## config.mk

```make
export PLATFORM = ihp-sg13g2
export DESIGN_NAME = lc3_multicycle_controller
export DESIGN_NICKNAME = d
export VERILOG_FILES = /design/src/rtl/lc3_multicycle_controller.sv
export SDC_FILE = /design/constraint.sdc
export NUM_CORES = 1
export LEC_CHECK = 0
export BUFFER_PORTS_ARGS = -buffer_cell sg13g2_buf_4
export CORE_MARGIN = 20
export CORE_UTILIZATION = 51
export CTS_CLUSTER_DIAMETER = 30
export DETAILED_ROUTE_END_ITERATION = 8
export MAX_ROUTING_LAYER = Metal4
export PLACE_DENSITY = 0.87
export SKIP_CTS_REPAIR_TIMING = 1
export SYNTH_ARGS = -nofsm -noshare
export SYNTH_HDL_FRONTEND = slang
export SYNTH_SLANG_ARGS = --single-unit
```

## constraint.sdc

```tcl
create_clock -name clk -period 1.2 [get_ports clk]
set_input_delay 0.24 -clock clk [delete_from_list [all_inputs] [get_ports clk]]
set_output_delay 0.24 -clock clk [all_outputs]
set_load 0.01 [all_outputs]
```

## src/rtl/lc3_multicycle_controller.sv

```systemverilog
// LC-3 multicycle control unit.
// Sequences FETCH -> DECODE -> EXEC -> (MEM) -> (WB). It issues memory
// requests with a bounded wait, derives the datapath strobes and mux selects,
// and latches the instruction register and condition codes.
// HALT and ERR are absorbing states that only rst can leave.
// After reset the unit spends one quiet cycle in FETCH. During that cycle
// every strobe and mem_req are low and mem_ready is ignored.
module lc3_multicycle_controller #(
    parameter int         DATA_W      = 16,
    parameter int         MEM_TIMEOUT = 15,
    parameter logic [7:0] HALT_VEC    = 8'h25
) (
    input  logic              clk,
    input  logic              rst,
    input  logic [DATA_W-1:0] mem_data,
    input  logic              mem_ready,
    input  logic [DATA_W-1:0] result,
    output logic              mem_req,
    output logic              mem_we,
    output logic [1:0]        addr_sel,
    output logic [DATA_W-1:0] ir,
    output logic              ir_load,
    output logic              pc_load,
    output logic              RegWrite,
    output logic              cc_load,
    output logic              ptr_load,
    output logic [1:0]        pc_sel,
    output logic [1:0]        wb_sel,
    output logic [1:0]        ALUControl,
    output logic [1:0]        ExtByHowMuch,
    output logic              dr_r7,
    output logic [2:0]        nzp,
    output logic [2:0]        state,
    output logic              halted,
    output logic              error
);

    typedef enum logic [2:0] {
        S_FETCH  = 3'd0,
        S_DECODE = 3'd1,
        S_EXEC   = 3'd2,
        S_MEM    = 3'd3,
        S_WB     = 3'd4,
        S_HALT   = 3'd5,
        S_ERR    = 3'd6
    } state_t;

    localparam logic [3:0] OP_BR   = 4'b0000;
    localparam logic [3:0] OP_ADD  = 4'b0001;
    localparam logic [3:0] OP_LD   = 4'b0010;
    localparam logic [3:0] OP_ST   = 4'b0011;
    localparam logic [3:0] OP_JSR  = 4'b0100;
    localparam logic [3:0] OP_AND  = 4'b0101;
    localparam logic [3:0] OP_LDR  = 4'b0110;
    localparam logic [3:0] OP_STR  = 4'b0111;
    localparam logic [3:0] OP_RTI  = 4'b1000;
    localparam logic [3:0] OP_NOT  = 4'b1001;
    localparam logic [3:0] OP_LDI  = 4'b1010;
    localparam logic [3:0] OP_STI  = 4'b1011;
    localparam logic [3:0] OP_JMP  = 4'b1100;
    localparam logic [3:0] OP_RSV  = 4'b1101;
    localparam logic [3:0] OP_LEA  = 4'b1110;
    localparam logic [3:0] OP_TRAP = 4'b1111;

    // One spare bit so the counter can hold MEM_TIMEOUT without wrapping.
    localparam int               CNT_W     = $clog2(MEM_TIMEOUT + 1) + 1;
    localparam logic [CNT_W-1:0] CNT_LIMIT = CNT_W'(MEM_TIMEOUT);
    localparam logic [CNT_W-1:0] CNT_ONE   = CNT_W'(1);
    localparam logic [CNT_W-1:0] CNT_ZERO  = CNT_W'(0);

    // Condition codes: negative, zero or positive.
    function automatic logic [2:0] nzp_of(input logic [DATA_W-1:0] v);
        if (v[DATA_W-1]) begin
            return 3'b100;
        end else if (v == {DATA_W{1'b0}}) begin
            return 3'b010;
        end else begin
            return 3'b001;
        end
    endfunction

    state_t              state_r, next_s;
    logic [DATA_W-1:0]   ir_r;
    logic [2:0]          nzp_r;
    logic [CNT_W-1:0]    wait_cnt_r, wait_next_s;
    logic                ind_phase_r, ind_next_s;
    logic                idle_r;
    logic                halted_r, error_r;

    logic                mem_req_s, mem_we_s, ir_load_s, pc_load_s;
    logic                reg_write_s, cc_load_s, ptr_load_s, dr_r7_s;
    logic [1:0]          addr_sel_s, pc_sel_s, wb_sel_s;
    logic [1:0]          alu_ctrl_s, ext_s;

    logic [3:0]          opcode_s;
    logic                is_load_s, is_store_s, is_ind_s, br_take_s, timeout_s;

    assign opcode_s   = ir_r[DATA_W-1 -: 4];
    assign is_load_s  = (opcode_s == OP_LD) || (opcode_s == OP_LDR) || (opcode_s == OP_LDI);
    assign is_store_s = (opcode_s == OP_ST) || (opcode_s == OP_STR) || (opcode_s == OP_STI);
    assign is_ind_s   = (opcode_s == OP_LDI) || (opcode_s == OP_STI);
    assign br_take_s  = (ir_r[11:9] & nzp_r) != 3'b000;
    assign timeout_s  = (wait_cnt_r >= CNT_LIMIT);

    // Datapath decode of the latched instruction (ALU op and offset width).
    always_comb begin
        alu_ctrl_s = 2'b00;
        ext_s      = 2'b10;
        case (opcode_s)
            OP_AND:  begin alu_ctrl_s = 2'b01; ext_s = 2'b00; end
            OP_NOT:  begin alu_ctrl_s = 2'b10; ext_s = 2'b00; end
            OP_ADD:  begin alu_ctrl_s = 2'b00; ext_s = 2'b00; end
            OP_JSR:  begin alu_ctrl_s = 2'b00; ext_s = 2'b11; end
            OP_LDR,
            OP_STR:  begin alu_ctrl_s = 2'b00; ext_s = 2'b01; end
            default: begin alu_ctrl_s = 2'b00; ext_s = 2'b10; end
        endcase
    end

    // Next-state, strobe and select generation.
    always_comb begin
        next_s      = state_r;
        ind_next_s  = 1'b0;
        mem_req_s   = 1'b0;
        mem_we_s    = 1'b0;
        addr_sel_s  = 2'd0;
        ir_load_s   = 1'b0;
        pc_load_s   = 1'b0;
        reg_write_s = 1'b0;
        cc_load_s   = 1'b0;
        ptr_load_s  = 1'b0;
        pc_sel_s    = 2'd0;
        wb_sel_s    = 2'd0;
        dr_r7_s     = 1'b0;
        case (state_r)
            S_FETCH: begin
                if (idle_r) begin
                    next_s = S_FETCH;
                end else begin
                    mem_req_s = 1'b1;
                    if (mem_ready) begin
                        ir_load_s = 1'b1;
                        pc_load_s = 1'b1;
                        next_s    = S_DECODE;
                    end else if (timeout_s) begin
                        next_s = S_ERR;
                    end else begin
                        next_s = S_FETCH;
                    end
                end
            end
            S_DECODE: begin
                if ((opcode_s == OP_RSV) || (opcode_s == OP_RTI)) begin
                    next_s = S_ERR;
                end else if ((opcode_s == OP_TRAP) && (ir_r[7:0] == HALT_VEC)) begin
                    next_s = S_HALT;
                end else begin
                    next_s = S_EXEC;
                end
            end
            S_EXEC: begin
                case (opcode_s)
                    OP_ADD, OP_AND, OP_NOT: begin
                        reg_write_s = 1'b1;
                        cc_load_s   = 1'b1;
                        next_s      = S_FETCH;
                    end
                    OP_LEA: begin
                        reg_write_s = 1'b1;
                        cc_load_s   = 1'b1;
                        wb_sel_s    = 2'd3;
                        next_s      = S_FETCH;
                    end
                    OP_BR: begin
                        if (br_take_s) begin
                            pc_load_s = 1'b1;
                            pc_sel_s  = 2'd1;
                        end else begin
                            pc_load_s = 1'b0;
                        end
                        next_s = S_FETCH;
                    end
                    OP_JMP: begin
                        pc_load_s = 1'b1;
                        pc_sel_s  = 2'd2;
                        next_s    = S_FETCH;
                    end
                    OP_JSR: begin
                        reg_write_s = 1'b1;
                        dr_r7_s     = 1'b1;
                        wb_sel_s    = 2'd2;
                        pc_load_s   = 1'b1;
                        pc_sel_s    = ir_r[11] ? 2'd1 : 2'd2;
                        next_s      = S_FETCH;
                    end
                    OP_LD, OP_LDR, OP_LDI, OP_ST, OP_STR, OP_STI: begin
                        next_s = S_MEM;
                    end
                    OP_TRAP: begin
                        reg_write_s = 1'b1;
                        dr_r7_s     = 1'b1;
                        wb_sel_s    = 2'd2;
                        next_s      = S_MEM;
                    end
                    default: begin
                        next_s = S_ERR;
                    end
                endcase
            end
            S_MEM: begin
                mem_req_s  = 1'b1;
                addr_sel_s = (is_ind_s && ind_phase_r) ? 2'd2 : 2'd1;
                if (is_store_s && !(is_ind_s && !ind_phase_r)) begin
                    mem_we_s = 1'b1;
                end else begin
                    mem_we_s = 1'b0;
                end
                if (mem_ready) begin
                    if (is_ind_s && !ind_phase_r) begin
                        ptr_load_s = 1'b1;
                        ind_next_s = 1'b1;
                        next_s     = S_MEM;
                    end else if (opcode_s == OP_TRAP) begin
                        pc_load_s = 1'b1;
                        pc_sel_s  = 2'd3;
                        next_s    = S_FETCH;
                    end else if (is_store_s) begin
                        next_s = S_FETCH;
                    end else if (is_load_s) begin
                        next_s = S_WB;
                    end else begin
                        next_s = S_ERR;
                    end
                end else if (timeout_s) begin
                    next_s = S_ERR;
                end else begin
                    ind_next_s = ind_phase_r;
                    next_s     = S_MEM;
                end
            end
            S_WB: begin
                reg_write_s = 1'b1;
                cc_load_s   = 1'b1;
                wb_sel_s    = 2'd1;
                next_s      = S_FETCH;
            end
            S_HALT: begin
                next_s = S_HALT;
            end
            S_ERR: begin
                next_s = S_ERR;
            end
            default: begin
                next_s = S_ERR;
            end
        endcase
    end

    // Wait counter restarts whenever the unit is not waiting on memory.
    always_comb begin
        if (((state_r == S_FETCH) || (state_r == S_MEM)) && !mem_ready && !idle_r) begin
            wait_next_s = wait_cnt_r + CNT_ONE;
        end else begin
            wait_next_s = CNT_ZERO;
        end
    end

    // State, instruction, condition-code and status registers.
    always_ff @(posedge clk) begin
        if (rst) begin
            state_r     <= S_FETCH;
            ir_r        <= {DATA_W{1'b0}};
            nzp_r       <= 3'b010;
            wait_cnt_r  <= CNT_ZERO;
            ind_phase_r <= 1'b0;
            idle_r      <= 1'b1;
            halted_r    <= 1'b0;
            error_r     <= 1'b0;
        end else begin
            state_r     <= next_s;
            ir_r        <= ir_load_s ? mem_data : ir_r;
            nzp_r       <= cc_load_s ? nzp_of(result) : nzp_r;
            wait_cnt_r  <= wait_next_s;
            ind_phase_r <= ind_next_s;
            idle_r      <= 1'b0;
            halted_r    <= (next_s == S_HALT);
            error_r     <= (next_s == S_ERR);
        end
    end

    assign mem_req      = mem_req_s;
    assign mem_we       = mem_we_s;
    assign addr_sel     = addr_sel_s;
    assign ir           = ir_r;
    assign ir_load      = ir_load_s;
    assign pc_load      = pc_load_s;
    assign RegWrite     = reg_write_s;
    assign cc_load      = cc_load_s;
    assign ptr_load     = ptr_load_s;
    assign pc_sel       = pc_sel_s;
    assign wb_sel       = wb_sel_s;
    assign ALUControl   = alu_ctrl_s;
    assign ExtByHowMuch = ext_s;
    assign dr_r7        = dr_r7_s;
    assign nzp          = nzp_r;
    assign state        = state_r;
    assign halted       = halted_r;
    assign error        = error_r;

endmodule

```

==> impl_metrics.tcl, run 1 <==
set metrics [dict create \
    outcome "complete, but fails checks" \
    violations "negative setup slack" \
    criticalPathCategory "reg -> out" \
    clock_tree.buffer_depth 2 \
    count_of_vias_placed_by_the_detailed_router 2225 \
    report.power.total_uw 2290 \
    internal-power_uw 1880 \
    first_iter_violations 179 \
    netlist_top_cells_area "dfrbpq_1 45%, nand2_1 10%, a21oi_1 6.9%" \
    grt_antenna_before_repair 0 \
    syn-instance-count 236 \
    cp_num_buf_inv 3 \
    worst-endpoint-required_ns 0.96 \
    synth_largest_type_area_fraction_pct 44.6 \
    critical-path-top-cell-by-count "buf_4" \
    synth_sequential_area_ratio_pct 44.6 \
    grt_start_max_net_pins 9 \
    yosys_warnings 1 \
    power_density_nw_per_um2 434 \
    wirelength_metal2_um 5600 \
    route.final.wire_length_um 9930 \
    clock_tree.root_cell "buf_4" \
    syn2layout_area_growth_pct 55.5 \
    htree_num_levels 3 \
    yosys.cell_types.count 34 \
    number_of_global_route_vias_before_repair 2037 \
    synth_area_per_cell_um2 14.4 \
    cpPeakStageDelay_ns 0.23 \
    cp-startpoint "ir[13]" \
    core-area_um2 6130 \
    path_max_fanout 7 \
    synth.largest_area_cell "dfrbpq_1" \
    clk_transition_reported_paths_ns 0.04 \
    setup_violations 16 \
    drt-vias-per-instance 5.71 \
    max_stage_delay_cell_worst_path "dfrbpq_2" \
    metal3_wl_um 3670 \
    hold_depth 3 \
    worst_slack_ns -0.131 \
    timing.hold.worst.class "in -> reg" \
    power.share.sequential_pct 63.5 \
    rsz_0062_raised_after_global_routing "yes" \
    floorplan.die_area_um2 14800 \
    max-vdd-ir-drop_v 0.00530 \
    ant_nets_after_route 0 \
    timing.clock.skew_ns 0.00882 \
    final.min_clock_period_ns 1.33 \
    hold_path.startpoint "mem_data[14]" \
    power_leakage_uw 0.0979 \
    max_slew_headroom_pct 90.0 \
    timing.critical_path.cells "buf_4 -> buf_2 -> nand2_1 -> o21ai_1 -> nor2b_2 -> buf_4" \
    io_pins 77 \
    detailedRoute.firstPassIterationCount 4 \
    layout.filler_cells 228 \
    clk_pwr_share_pct 22.6 \
    tightestPinTransition_ns 0.250 \
    die_w_um 122 \
    max_slew_violation_total_from_the_final_report 0 \
    crit_path_capture_type "output pin" \
    fin_cells 390 \
    syn-cell-area_um2 3400 \
    routed_wire_per_std_cell_um 25.5 \
    r2r_cells 7 \
    overflow 0 \
    n_tap_cell 0 \
    wire_length_of_the_first_global_routing_pass_um 13100 \
    detailroute.wirelength.metal4_um 664 \
    max_freq_mhz 751 \
    cts_sinks 31 \
    share_of_total_power_in_combinational_logic_pct 13.9 \
    switching_share_of_power_pct 18.1 \
    crit_path_start_kind "register" \
    dpl.cell_count 358 \
    critPathTopFamily "buffers and inverters" \
    tritoncts "built" \
    finalCritPeriodShare_pct 111 \
    crit_cells 6 \
    number_of_max_cap_violations 0 \
    timing.critical_path.arrival_ns 1.09 \
    gp_routability_congestion 0.622 \
    dpl.hpwl_um 7120 \
    tritoncts.num_buffers 9 \
    num-nets-final 426 \
    num_antenna_cells 0 \
    placement.io_buffers 76 \
    synth-seq-cells 31 \
    die_y_um 122 \
    hold_violations 0 \
    drcViolationCount 0 \
    r2r_start "ir[12]" \
    drv_fanout 0 \
    grt_overall_usage_pct 11.6 \
    switchingPower_uw 415 \
    initial_core_util_pct 55.5 \
    clk_latency_ns 0.22 \
    drive_gt1_share_pct 33.6 \
    placement_rows 20 \
]
## area by class of cell
type / instances / area, µm² / area share (%)
tie: 31 / 225 / 4.25
clock buffer: 9 / 131 / 2.47
clock inverter: 1 / 5.44 / 0.103
timing repair buffer: 127 / 1570 / 29.7
sequential: 31 / 1530 / 28.9
multi-input combinational: 181 / 1770 / 33.4
inverter: 10 / 61.7 / 1.17
## power by group through the flow
stage               Sequential [µW]  Clock [µW]  Combinational (µW)
detailed placement             1470           0                 273
global placement               1470           0                 268
floorplan                      1470           0                 124
finish                         1460         519                 319
CTS                            1450         522                 275
global route                   1460         580                 342
## cell usage in the layout, fill, tap and decap left out, types with 2 or more instances in the layout
cell and n:
xnor2_1 2, a221oi_1 2, nor3_1 4, nor4_2 4
nor4_1 5, a21oi_2 5, tiehi 31, xor2_1 2
nor3_2 2, a21o_1 2, and2_1 5, or2_1 4
buf_8 5, buf_1 37, a22oi_1 2, nor2b_2 3
nor2_1 14, nand4_1 7, buf_2 9, o21ai_1 12
nand3_1 7, buf_4 85, nand2b_1 7, nand2_2 4
nand3b_1 2, nand2_1 45, dfrbpq_1 24, a21oi_1 22
inv_1 9, dfrbpq_2 7, nor2b_1 9, mux2_1 3
nor2_2 4
## path summary, 6_finish.rpt
check	end	slack (ns)
worst max-delay path	wb_sel[0]	-0.13
worst min register to register	ir[3]	0.32
worst min-delay path	ir[14]	0.19
worst max register to register	state[0]	-0.04
## routing by layer
layer | vias to the layer above | GRT usage [%] | part of all wire, %
Metal4 | 0 | 0 | 6.7
Metal3 | 115 | 11.9 | 37
Metal1 | 1103 | - | -
Metal2 | 1007 | 22.7 | 56
Metal5 | - | - | 0
## through the flow
stage	setup TNS, ns	setup slack, ns	hold slack (ns)	util [%]	area [µm²]
detailed placement	0	0.0383	0.304	78.3	4800
floorplan	0	0.100	0.272	-	3620
finish	-0.921	-0.131	0.192	86.3	5290
CTS	-1.89	-0.214	0.179	80.5	4940
global placement	0	0.0571	0.291	78.3	4800
global route	-2.19	-0.202	0.174	86.3	5290
## sequential cells by signal (all words and copies together) (netlist names)
signal and count:
ind_phase_r 1, state 3, idle_r 1, ir 16, wait_cnt_r 5, halted 1
nzp 3, error 1
## synthesized netlist by cell type
cell type and number:
inv_4 1, and3_1 1, nor2b_1 11, nand2_2 1, dfrbpq_1 31, nand2_1 48
nor4_2 1, buf_4 3, nand3b_1 2, and4_1 1, buf_8 2, xnor2_1 2
buf_2 2, a221oi_1 2, or2_1 4, nand3_1 7, a21o_1 2, inv_1 9
o21ai_1 12, a21oi_1 26, and2_1 5, nor2_1 18, xor2_1 2, a22oi_1 2
nand4_1 7, tiehi 1, mux2_1 3, or4_1 1, nor4_1 8, nor2b_2 1
buf_1 6, a21oi_2 1, nor3_1 6, nand2b_1 7
## worst reg2reg max path, stage delays in order, from the launching register on
cell and delay (ns):
dfrbpq_2 0.21, buf_1 0.09, nand4_1 0.17, buf_1 0.12
or4_1 0.20, o21ai_1 0.15, a21oi_2 0.12, a21oi_2 0.07
## kinds of logic after synthesis
group | share of synthesized area [%]
AO/OA/AOI/OAI | 12.8
XOR/XNOR | 1.71
buffers and inverters | 6.24
flip-flops | 44.6
multiplexers | 1.60
other | 0.213
AND/OR/NAND/NOR | 32.8
No activity file was read; power rests on OpenSTA's default activity.
==> run 2: changes to the inputs <==
--- a/config.mk
+++ b/config.mk
@@ -11,7 +11,8 @@
 export CTS_CLUSTER_DIAMETER = 30
 export DETAILED_ROUTE_END_ITERATION = 8
 export MAX_ROUTING_LAYER = Metal4
-export PLACE_DENSITY = 0.87
+export PLACE_DENSITY = 0.81
+export RECOVER_POWER = 50
 export SKIP_CTS_REPAIR_TIMING = 1
 export SYNTH_ARGS = -nofsm -noshare
 export SYNTH_HDL_FRONTEND = slang
==> impl_metrics.tcl, run 2 (synthesis gave the netlist of run 1 again) <==
set metrics [dict create \
    count_of_vias_placed_by_the_detailed_router 2221 \
    placement_rows 20 \
    largest_reg_flops 16 \
    path_max_fanout 4 \
    worst_slack_ns -0.128 \
    layout_commonest_cell "buf_4" \
    crit_path_capture_type "output pin" \
    io_pins 77 \
    final.min_clock_period_ns 1.33 \
    clk_transition_reported_paths_ns 0.04 \
    power_density_nw_per_um2 430 \
    timing.critical_path.arrival_ns 1.09 \
    worst-endpoint-required_ns 0.96 \
    report.power.total_uw 2320 \
    core-area_um2 6130 \
    cp-endpoint "cc_load" \
    cp_num_buf_inv 2 \
    hold_violations 0 \
    setup_violations 15 \
    grt_overall_usage_pct 11.3 \
    num-nets-final 428 \
    route.final.wire_length_um 10200 \
    floorplan.die_area_um2 14800 \
    syn2layout_area_growth_pct 58.7 \
    criticalPathCategory "reg -> out" \
    rsz_0062_raised_after_global_routing "yes" \
    critical-path-top-cell-by-count "buf_8" \
    cp-startpoint "ir[13]" \
    crit_path_start_kind "register" \
    grt_start_max_net_pins 9 \
    first_iter_violations 216 \
    number_of_max_cap_violations 0 \
    outcome "complete, but fails checks" \
    ff_latch_area_um2 1540 \
    number_of_global_route_vias_before_repair 1979 \
    r2r_end "nzp[0]" \
    initial_core_util_pct 55.5 \
    overflow 0 \
    n_tap_cell 0 \
    max_stage_delay_cell_worst_path "dfrbpq_2" \
    drcViolationCount 0 \
    dpl.hpwl_um 6970 \
    clk_latency_ns 0.23 \
    max-vdd-ir-drop_v 0.00343 \
    grt_antenna_before_repair 0 \
    routed_wire_per_std_cell_um 26.0 \
    drv_fanout 0 \
    tritoncts.num_buffers 9 \
    timing.hold.worst.class "in -> reg" \
    timing.critical_path.cells "buf_8 -> and3_1 -> a22oi_1 -> nand2b_1 -> a21oi_2 -> buf_8" \
    layout.filler_cells 209 \
    clock_tree.buffer_depth 2 \
    tritoncts "built" \
    final_core_utilization_pct 88.1 \
    clock_tree.root_cell "buf_4" \
    tightestPinTransition_ns 0.250 \
    drt-vias-per-instance 5.67 \
    r2r_start "ir[13]" \
    crit_cells 6 \
    critPathTopFamily "simple AND/OR/NAND/NOR gates" \
    mostFrequentLayoutCells "83 x buf_4, 41 x nand2_1, 38 x buf_1" \
    num_antenna_cells 0 \
    violations "negative setup slack" \
    max_slew_violation_total_from_the_final_report 0 \
    reg2reg_slack_ns -0.03 \
    cpPeakStageDelay_ns 0.20 \
    cts_sinks 31 \
    finalCritPeriodShare_pct 111 \
    gp_routability_congestion 0.651 \
    die_y_um 122 \
    detailedRoute.firstPassIterationCount 4 \
    wire_length_of_the_first_global_routing_pass_um 12900 \
    multi_input_comb_area_um2 1800 \
    r2r_cells 8 \
    max_slew_headroom_pct 90.0 \
    power_leakage_uw 0.0968 \
    ant_nets_after_route 0 \
    placement.io_buffers 76 \
    htree_num_levels 3 \
    die_w_um 122 \
    max_freq_mhz 753 \
    timing.clock.skew_ns 0.00653 \
    drive_gt1_share_pct 36.2 \
]
run 2: layout make-up:
class	count	share of cell area, %
clock inverters	1	0.101
inverters	10	1.18
multi-input cells	181	33.3
clock buffers	9	2.42
tie cells	31	4.16
repair buffers	129	30.4
flip-flops and latches	31	28.5
run 2: power breakdown:
group,switching (µW),internal [µW],total [µW]
Sequential,19.5,1440,1460
Combinational,158,179,337
Clock,254,276,530
Total,432,1890,2320
run 2: worst min-delay path by stage:
stage               slack, ns         from  cells past startpoint      to
floorplan                0.27          rst                      0  idle_r
global placement         0.29        ir[8]                      2   ir[8]
detailed placement       0.30        ir[8]                      2   ir[8]
CTS                      0.12          rst                      1  idle_r
global route             0.17  mem_data[8]                      3   ir[8]
finish                   0.19  mem_data[7]                      3   ir[7]
run 2: through the flow:
step | setup slack [ns] | cells | instance area (µm²) | hold WS (ns) | setup TNS (ns)
after global placement | 0.0380 | 356 | 4810 | 0.290 | 0
after CTS | -0.226 | 366 | 4950 | 0.119 | -2.07
after global routing | -0.183 | 392 | 5400 | 0.173 | -2.20
after floorplan | 0.100 | 266 | 3620 | 0.272 | 0
final | -0.128 | 392 | 5400 | 0.186 | -0.957
after detailed placement | 0.0157 | 356 | 4810 | 0.304 | 0
run 2: tightest hold or removal path: cells and delay by family:
kind / cells / cell delay, ns
buffers and inverters: 1 / 0.06
AOI/OAI and AO/OA: 1 / 0.05
and+or+nand+nor: 1 / 0.03
run 2: routing by layer:
layer   wire (µm)  track usage, %  vias up
Metal1          -               -     1112
Metal2       5650            21.7      988
Metal3       3790            11.8      121
Metal4        768           0.163        0
Metal5          0               -        -
==> run 3: changes to the inputs <==
--- a/config.mk
+++ b/config.mk
@@ -9,6 +9,7 @@
 export CORE_MARGIN = 20
 export CORE_UTILIZATION = 51
 export CTS_CLUSTER_DIAMETER = 30
+export CTS_CLUSTER_SIZE = 4
 export DETAILED_ROUTE_END_ITERATION = 8
 export MAX_ROUTING_LAYER = Metal4
 export PLACE_DENSITY = 0.81
@@ -17,3 +18,4 @@
 export SYNTH_ARGS = -nofsm -noshare
 export SYNTH_HDL_FRONTEND = slang
 export SYNTH_SLANG_ARGS = --single-unit
+export TNS_END_PERCENT = 20
==> impl_metrics.tcl, run 3 (synthesis gave the netlist of run 1 again) <==
set metrics [dict create \
    route.final.wire_length_um 9250 \
    outcome "complete, but fails checks" \
    placement_rows 20 \
    tritoncts.num_buffers 9 \
    max_freq_mhz 753 \
    largest_reg_flops 16 \
    io_pins 77 \
    setup_violations 10 \
    wire_length_of_the_first_global_routing_pass_um 12900 \
    worst-endpoint-required_ns 0.96 \
    max_slew_headroom_pct 90.1 \
    clock_tree.root_cell "buf_4" \
    crit_path_start_kind "register" \
    dpl.hpwl_um 6970 \
    routed_wire_per_std_cell_um 24.0 \
    critPathTopFamily "simple AND/OR/NAND/NOR gates" \
    timing.hold.worst.class "in -> reg" \
    hold_violations 0 \
    drcViolationCount 0 \
    drv_fanout 0 \
    place_area_um2 4810 \
    cts_sinks 31 \
    grt_antenna_before_repair 0 \
    initial_core_util_pct 55.5 \
    power_leakage_uw 0.0987 \
    syn2layout_area_growth_pct 55.3 \
    floorplan.die_area_um2 14800 \
    mostFrequentLayoutCells "83 x buf_4, 44 x nand2_1, 35 x buf_1" \
    finalInstanceArea_um2 5290 \
    final.min_clock_period_ns 1.33 \
    crit_cells 5 \
    placement.setup.worst_slack_ns 0.0157 \
    count_of_vias_placed_by_the_detailed_router 2099 \
    holdPathEnd "ir[4]" \
    die_w_um 122 \
    num-nets-final 422 \
    drt-vias-per-instance 5.44 \
    max_stage_delay_cell_worst_path "dfrbpq_2" \
    cpPeakStageDelay_ns 0.20 \
    cp_num_buf_inv 1 \
    grt_start_max_net_pins 9 \
    tritoncts "built" \
    path_max_fanout 5 \
    ant_nets_after_route 0 \
    violations "negative setup slack" \
    worst_slack_ns -0.128 \
    layout_commonest_cell "buf_4" \
    gp_routability_congestion 0.651 \
    r2r_start "ir[13]" \
    crit_path_capture_type "output pin" \
    timing.clock.skew_ns 0.00559 \
    hold_path.startpoint "mem_data[4]" \
    r2r_end "nzp[0]" \
    htree_num_levels 3 \
    timing.critical_path.arrival_ns 1.09 \
    die_y_um 122 \
    power_density_nw_per_um2 434 \
    tightestPinTransition_ns 0.249 \
    n_tap_cell 0 \
    number_of_global_route_vias_before_repair 1979 \
    timing.critical_path.cells "nor2b_2 -> nor2b_2 -> nand2_1 -> a21oi_1 -> buf_4" \
    r2r_cells 8 \
    reg2reg_slack_ns 0.01 \
    hold_depth 3 \
    detailedRoute.firstPassIterationCount 4 \
    fin_cells 386 \
    holdWs_ns 0.188 \
    placement.io_buffers 76 \
    finalCritPeriodShare_pct 111 \
    overflow 0 \
    clk_transition_reported_paths_ns 0.04 \
    dpl.cell_count 356 \
    max-vdd-ir-drop_v 0.00319 \
    clk_latency_ns 0.22 \
    grt_overall_usage_pct 11.3 \
    max_slew_violation_total_from_the_final_report 0 \
    core-area_um2 6130 \
    clock_tree.buffer_depth 2 \
    criticalPathCategory "reg -> out" \
    first_iter_violations 132 \
    drive_gt1_share_pct 33.2 \
    num_antenna_cells 0 \
    rsz_0062_raised_after_global_routing "yes" \
    critical-path-top-cell-by-count "nor2b_2" \
    number_of_max_cap_violations 0 \
]
==> run 3: changes by cell type in the layout (fill, tap and decap cells not counted), moves of 2 or more <==
cell,change
nand2_2,-3
nor3_1,+2
nor3_2,-2
a21oi_1,+5
a21oi_2,-5
buf_1,-3
buf_2,-2
nand2_1,+3
==> run 3: area by class of cell <==
| class | count | area, µm² |
|---|---|---|
| flip-flops and latches | 31 | 1540 |
| repair buffers | 123 | 1580 |
| tie cells | 31 | 225 |
| multi-input cells | 181 | 1750 |
| inverters | 10 | 63.5 |
| clock buffers | 9 | 131 |
| fillers | 233 | 847 |
| clock inverters | 1 | 5.44 |
==> run 3: worst max-delay path by stage <==
stage | startpoint | to
2_1_floorplan | ir[13] | pc_sel[0]
3_3_place_gp | ir[15] | error
3_5_place_dp | ir[15] | state[1]
4_1_cts | ir[15] | RegWrite
5_1_grt | ir[15] | RegWrite
6_report | state[1] | wb_sel[1]
==> run 3: routing by layer <==
metal	vias to the layer above	track usage, %	wire (µm)	share of wire [%]
Metal1	1099	-	-	-
Metal2	928	21.7	5200	56
Metal3	72	11.8	3600	39
Metal4	0	0.163	452	4.9
Metal5	-	-	0	0
==> run 3: metrics by stage <==
stage,total power (µW),TNS (ns),util (%)
after floorplan,1590,0,-
after global placement,1740,0,78.4
after detailed placement,1740,0,78.4
after CTS,2260,-2.07,80.7
after global routing,2370,-1.80,86.2
final,2290,-0.798,86.2
==> run 3: report_power, final <==
group	internal, µW	switching, µW
Sequential	1440	18.8
Combinational	175	146
Clock	276	240
==> run 3: worst reg2reg max path: cells and delay by family (launching register included) <==
family	cells	stage delay (ns)
buffers and inverters	3	0.26
and+or+nand+nor	2	0.24
muxes	1	0.16
DFF	1	0.20
AOI/OAI and AO/OA	2	0.21
